### src/rtl/dbg_bus_master.sv
// Debug-port bus master: queues {sel, word} debug writes in a FIFO and replays
// them as single-beat reads/writes on one master port, with sticky error flags.
module dbg_bus_master #(
    parameter int FIFO_AW        = 5,
    parameter int ADDR_STEP      = 4,
    parameter int TIMEOUT_CYCLES = 256
) (
    input  logic              clk48m,
    input  logic              rst,
    input  logic [31:0]       dbgreg_in,
    input  logic              dbgreg_sel,
    input  logic              dbgreg_strobe,
    input  logic              flag_clr,
    output logic [31:0]       dbgreg_out,
    output logic [31:0]       m_addr,
    output logic [31:0]       m_wdata,
    output logic [3:0]        m_wstrb,
    output logic              m_valid,
    input  logic              m_ready,
    input  logic [31:0]       m_rdata,
    output logic              busy,
    output logic [FIFO_AW:0]  fifo_level,
    output logic              overflow,
    output logic              timeout_err
);
    localparam int              DEPTH    = 1 << FIFO_AW;
    localparam logic [FIFO_AW:0] FULL    = (FIFO_AW + 1)'(DEPTH);
    localparam logic [31:0]     TMO_LAST = (TIMEOUT_CYCLES > 0) ? 32'(TIMEOUT_CYCLES - 1) : 32'd0;

    typedef enum logic {IDLE, ACCESS} state_t;
    state_t state, state_nxt;

    logic [32:0]        mem [DEPTH];
    logic [FIFO_AW-1:0] wr_ptr, rd_ptr;
    logic [32:0]        head;
    logic               pop, push, done, tmo;
    logic [31:0]        addr;
    logic [1:0]         mode;
    logic [31:0]        timer;

    assign head = mem[rd_ptr];
    assign pop  = (state == IDLE) && (fifo_level != '0);
    // A full FIFO still accepts when the head leaves in the same cycle.
    assign push = dbgreg_strobe && ((fifo_level != FULL) || pop);
    assign done = (state == ACCESS) && m_ready;
    assign tmo  = (state == ACCESS) && !m_ready && (TIMEOUT_CYCLES != 0) && (timer == TMO_LAST);
    assign busy = (fifo_level != '0) || (state != IDLE);

    always_ff @(posedge clk48m) begin
        if (push) mem[wr_ptr] <= {dbgreg_sel, dbgreg_in};
    end

    always_ff @(posedge clk48m or posedge rst) begin
        if (rst) begin
            wr_ptr     <= '0;
            rd_ptr     <= '0;
            fifo_level <= '0;
            overflow   <= 1'b0;
        end else begin
            if (push) wr_ptr <= wr_ptr + 1'b1;
            if (pop)  rd_ptr <= rd_ptr + 1'b1;
            case ({push, pop})
                2'b10:   fifo_level <= fifo_level + 1'b1;
                2'b01:   fifo_level <= fifo_level - 1'b1;
                default: fifo_level <= fifo_level;
            endcase
            if (dbgreg_strobe && !push) overflow <= 1'b1;
            else if (flag_clr)          overflow <= 1'b0;
        end
    end

    always_ff @(posedge clk48m or posedge rst) begin
        if (rst) state <= IDLE;
        else     state <= state_nxt;
    end

    always_comb begin
        state_nxt = state;
        case (state)
            IDLE:    if (pop && !head[32]) state_nxt = ACCESS;
            ACCESS:  if (done || tmo)      state_nxt = IDLE;
            default: state_nxt = IDLE;
        endcase
    end

    always_ff @(posedge clk48m or posedge rst) begin
        if (rst) begin
            addr        <= '0;
            mode        <= '0;
            m_addr      <= '0;
            m_wdata     <= '0;
            m_wstrb     <= '0;
            m_valid     <= 1'b0;
            dbgreg_out  <= '0;
            timer       <= '0;
            timeout_err <= 1'b0;
        end else begin
            if (pop) begin
                if (head[32]) begin
                    addr <= {head[31:2], 2'b00};
                    mode <= head[1:0];
                end else begin
                    m_addr  <= addr;
                    m_wdata <= head[31:0];
                    m_wstrb <= mode[0] ? 4'h0 : 4'hf;
                    m_valid <= 1'b1;
                    timer   <= '0;
                end
            end
            if (done) begin
                m_valid <= 1'b0;
                if (mode[0])  dbgreg_out <= m_rdata;
                if (!mode[1]) addr <= addr + 32'(ADDR_STEP);
            end else if (tmo) begin
                m_valid <= 1'b0;
            end else if (state == ACCESS) begin
                timer <= timer + 32'd1;
            end
            if (tmo)           timeout_err <= 1'b1;
            else if (flag_clr) timeout_err <= 1'b0;
        end
    end
endmodule

### config.mk
export PLATFORM = ihp-sg13g2
export DESIGN_NAME = dbg_bus_master
export DESIGN_NICKNAME = d
export VERILOG_FILES = /design/src/rtl/dbg_bus_master.sv
export SDC_FILE = /design/constraint.sdc
export NUM_CORES = 2
export LEC_CHECK = 0
export BUFFER_PORTS_ARGS = -buffer_cell sg13g2_buf_2
export CORE_MARGIN = 24
export CORE_UTILIZATION = 40
export DETAILED_ROUTE_END_ITERATION = 6
export PLACE_DENSITY = 0.71
export SYNTH_ARGS = -nofsm -noshare
export SYNTH_HDL_FRONTEND = slang
export SYNTH_SLANG_ARGS = --single-unit
### constraint.sdc
create_clock -name clk48m -period 3.8 [get_ports clk48m]
set_input_delay 0.38 -clock clk48m [delete_from_list [all_inputs] [get_ports clk48m]]
set_output_delay 0.38 -clock clk48m [all_outputs]
set_load 0.005 [all_outputs]
==> results.yml <==
floorplanning:
  start_util: 0.405
  ios: 180
  num_rows: 134
  die_h_um: 561
  tap_cells: 0
  core-area_sq_um: 260000
  die_area_sq_um: 314000
  fp.dieW_um: 561
hold_path:
  min-delay-start: "m_rdata[0]"
  hold_class: "in2reg"
  min_path_cells: 2
  min_to: "dbgreg_out[0]"
timing:
  rsz0062_at_grt: "no"
  setup_viol: 0
  finalMaxSlewViolations: 0
  clock-skew-final_ps: 21.7
  hold_violations: 0
  max_freq_mhz: 356
  drv_fanout: 1
  layout_min_cycle_time_ps: 2810
  slew_headroom: 0.489
  fin_tns_setup_ps: 0
  fin_crit_sh: 0.739
  worstMarginPinSlew_ps: 1280
run_status:
  violations: "max-fanout violations"
  outcome: "finished, violations left"
yosys:
  muxShareOfSynthArea: 0.289
  synth_comb_area_leader: "multiplexers"
  ys_seq_area_frac: 0.577
  ys_seq_elements: 1239
  synth-simple-area-share: 0.0461
  ys_top_cells_by_area: "dfrbpq_1 58%, mux2_1 20%, mux4_1 8.6%"
  syn_avg_cell_area_sq_um: 25.7
  synth_xor_area_frac: 0.00276
  synthCells: 4083
  yosysWarnings: 1
  syn-cell-area_sq_um: 105000
  yosysUniqueCellTypes: 37
  synth_compound_area_frac: 0.0317
  yosysTopAreaCell: "dfrbpq_1"
  synth_top_area_frac: 0.577
place:
  place_inst: 5357
  place_area_sq_um: 113000
  port_buffers: 179
  dp_hpwl_um: 159000
  place_congestion: 0.513
worst_setup_path:
  cp_slowest_cell: "nor3_1"
  crit_chain: "nor3_1, nand4_1, and2_1, nand3_1, or2_1, nor3_1, buf_2, buf_2, mux2_1"
  start_kind: "flop"
  critPathMaxFanout: 8
  critPathKind: "reg2reg"
  end_kind: "flop"
  rr_startpoint: "fifo_level[0]"
  r2r_slack_ps: 990
  slowest_delay_ps: 950
  required_ps: 4100
  arrival_ps: 3100
  rr_endpoint: "mem[3][17]"
  reg2regPathDepth: 9
global_route:
  grt_use_total: 0.0863
  grt_pass1_wl_um: 310000
  antenna_found_initial: 1
  grt_max_degree: 17
  gr-total-overflow: 0
  grt_pass1_vias: 37600
detailed_routing:
  drt_iter0_markers: 1767
  drcViolationCount: 0
  drt_wl_total_um: 214000
  vias: 35100
  wl_metal3_um: 104000
  wl_per_cell_um: 38.5
  routed_via_density: 6.31
  postRouteAntennaNets: 0
  wl_metal4_um: 3930
  dr.pass1.iters: 4
  wl_metal2_um: 106000
run:
  maxCapViolations: 0
cts:
  cts.sinks: 1239
  root_buffer: "buf_16"
  clk_latency_ps: 430
  cts_tree: "built"
  h-tree-depth: 5
  postCtsSetupBuffers: 0
  path_clk_slew_ps: 20
  clk_path_buf_depth: 4
  cts_hold_buffers: 1
  cts_buffers: 204
  cts_resized: 0
power_and_ir_drop:
  leakagePower_nw: 9470
  power_density_nw_per_um2: 432
  peakVddDrop_mv: 7.20
layout:
  post-route-util: 0.472
  syn2layout_area_growth_pct: 16.6
  drive_gt1_frac: 0.0823
  fin_nets: 5634
  fin_cells: 5568
  antenna_cells: 0
  fin_area_sq_um: 123000
[power by group]
part / internal, mW / total [mW] / switching [mW]
Sequential: 25.2 / 27.2 / 1.98
Clock: 8.00 / 12.0 / 4.01
Combinational: 7.69 / 13.8 / 6.06
[Yosys cell counts, drive strengths merged]
cell type	number
inv	35
o21ai	188
mux2	1180
or3	3
nand2b	114
nor2	100
tiehi	1
or2	23
a221oi	40
and4	6
nand2	92
and3	12
a21oi	59
nor3	31
nor2b	23
xor2	3
nand3b	6
nand3	68
or4	6
dfrbpq	1239
buf	495
a21o	7
nand4	20
mux4	236
nor4	14
a22oi	38
xnor2	17
and2	27
[metrics by stage]
step           power [mW]  setup slack, ps  hold slack, ps
2_1_floorplan        37.2              105             254
3_3_place_gp         40.7              950             266
3_5_place_dp         41.0              934             274
4_1_cts              53.0              876            11.6
5_1_grt              54.9              700            12.5
6_report             53.0              993             149
[how the worst max path moves through the flow]
| stage | start | end | slack [ps] | cells after the start |
|---|---|---|---|---|
| after floorplan | rst | addr[0] | 110 | 1 |
| after global placement | dbgreg_strobe | mem[3][18] | 950 | 8 |
| after detailed placement | dbgreg_strobe | mem[25][9] | 930 | 7 |
| after CTS | fifo_level[0] | mem[25][10] | 880 | 8 |
| after global routing | fifo_level[0] | mem[25][10] | 700 | 8 |
| final | fifo_level[0] | mem[3][17] | 990 | 9 |
[metal layers]
layer   GRT usage  part of all wire  vias up
Metal4    0.00177             0.018       10
Metal2      0.195              0.50    16700
Metal5          0           0.00015        -
Metal1          -                 -    17900
Metal3      0.152              0.49      502
[cells in the final DEF, fill, tap and decap left out, types with 7 or more instances in the layout]
cell type,instances
nor2b_1,23
nand3_1,68
dfrbpq_1,1239
nor4_1,12
mux2_1,1180
mux4_1,236
buf_16,209
nor3_1,30
nand4_1,20
and3_1,12
nand2b_1,114
buf_1,474
tiehi,1056
a221oi_1,40
buf_2,234
a22oi_1,38
o21ai_1,188
nor2_1,97
inv_1,35
a21oi_1,58
or2_1,23
and2_1,27
nand2_1,91
xnor2_1,17
a21o_1,7
[area by class of cell]
| type | instances | area, sq um |
|---|---|---|
| Clock buffer | 209 | 9480 |
| Clock inverter | 1 | 5.44 |
| Fill cell | 13800 | 137000 |
| Inverter | 35 | 192 |
| Multi-Input combinational cell | 2313 | 38900 |
| Sequential cell | 1239 | 60700 |
| Tie cell | 1056 | 7660 |
| Timing Repair Buffer | 715 | 5680 |
[state kept, by name, indices dropped and copies added, names as in the netlist]
name	flops
dbgreg_out	32
rd_ptr	5
timeout_err	1
m_wstrb	1
state	1
fifo_level	6
m_addr	32
wr_ptr	5
addr	32
m_valid	1
mode	2
m_wdata	32
mem	1056
overflow	1
timer	32
[critical path, delay by kind of cell (launching register included)]
kind                   cells  cell delay, ps
and+or+nand+nor            6            1650
muxes                      1             210
buffers and inverters      2             550
DFF                        1             260
[logic make-up after synthesis]
kind of cell,after synthesis
AOI/OAI and AO/OA,332
xor gates and xnor gates,20
buffers and inverters,530
DFF,1239
muxes,1416
other,1
and+or+nand+nor,545
(Power assumes the default switching activity.)
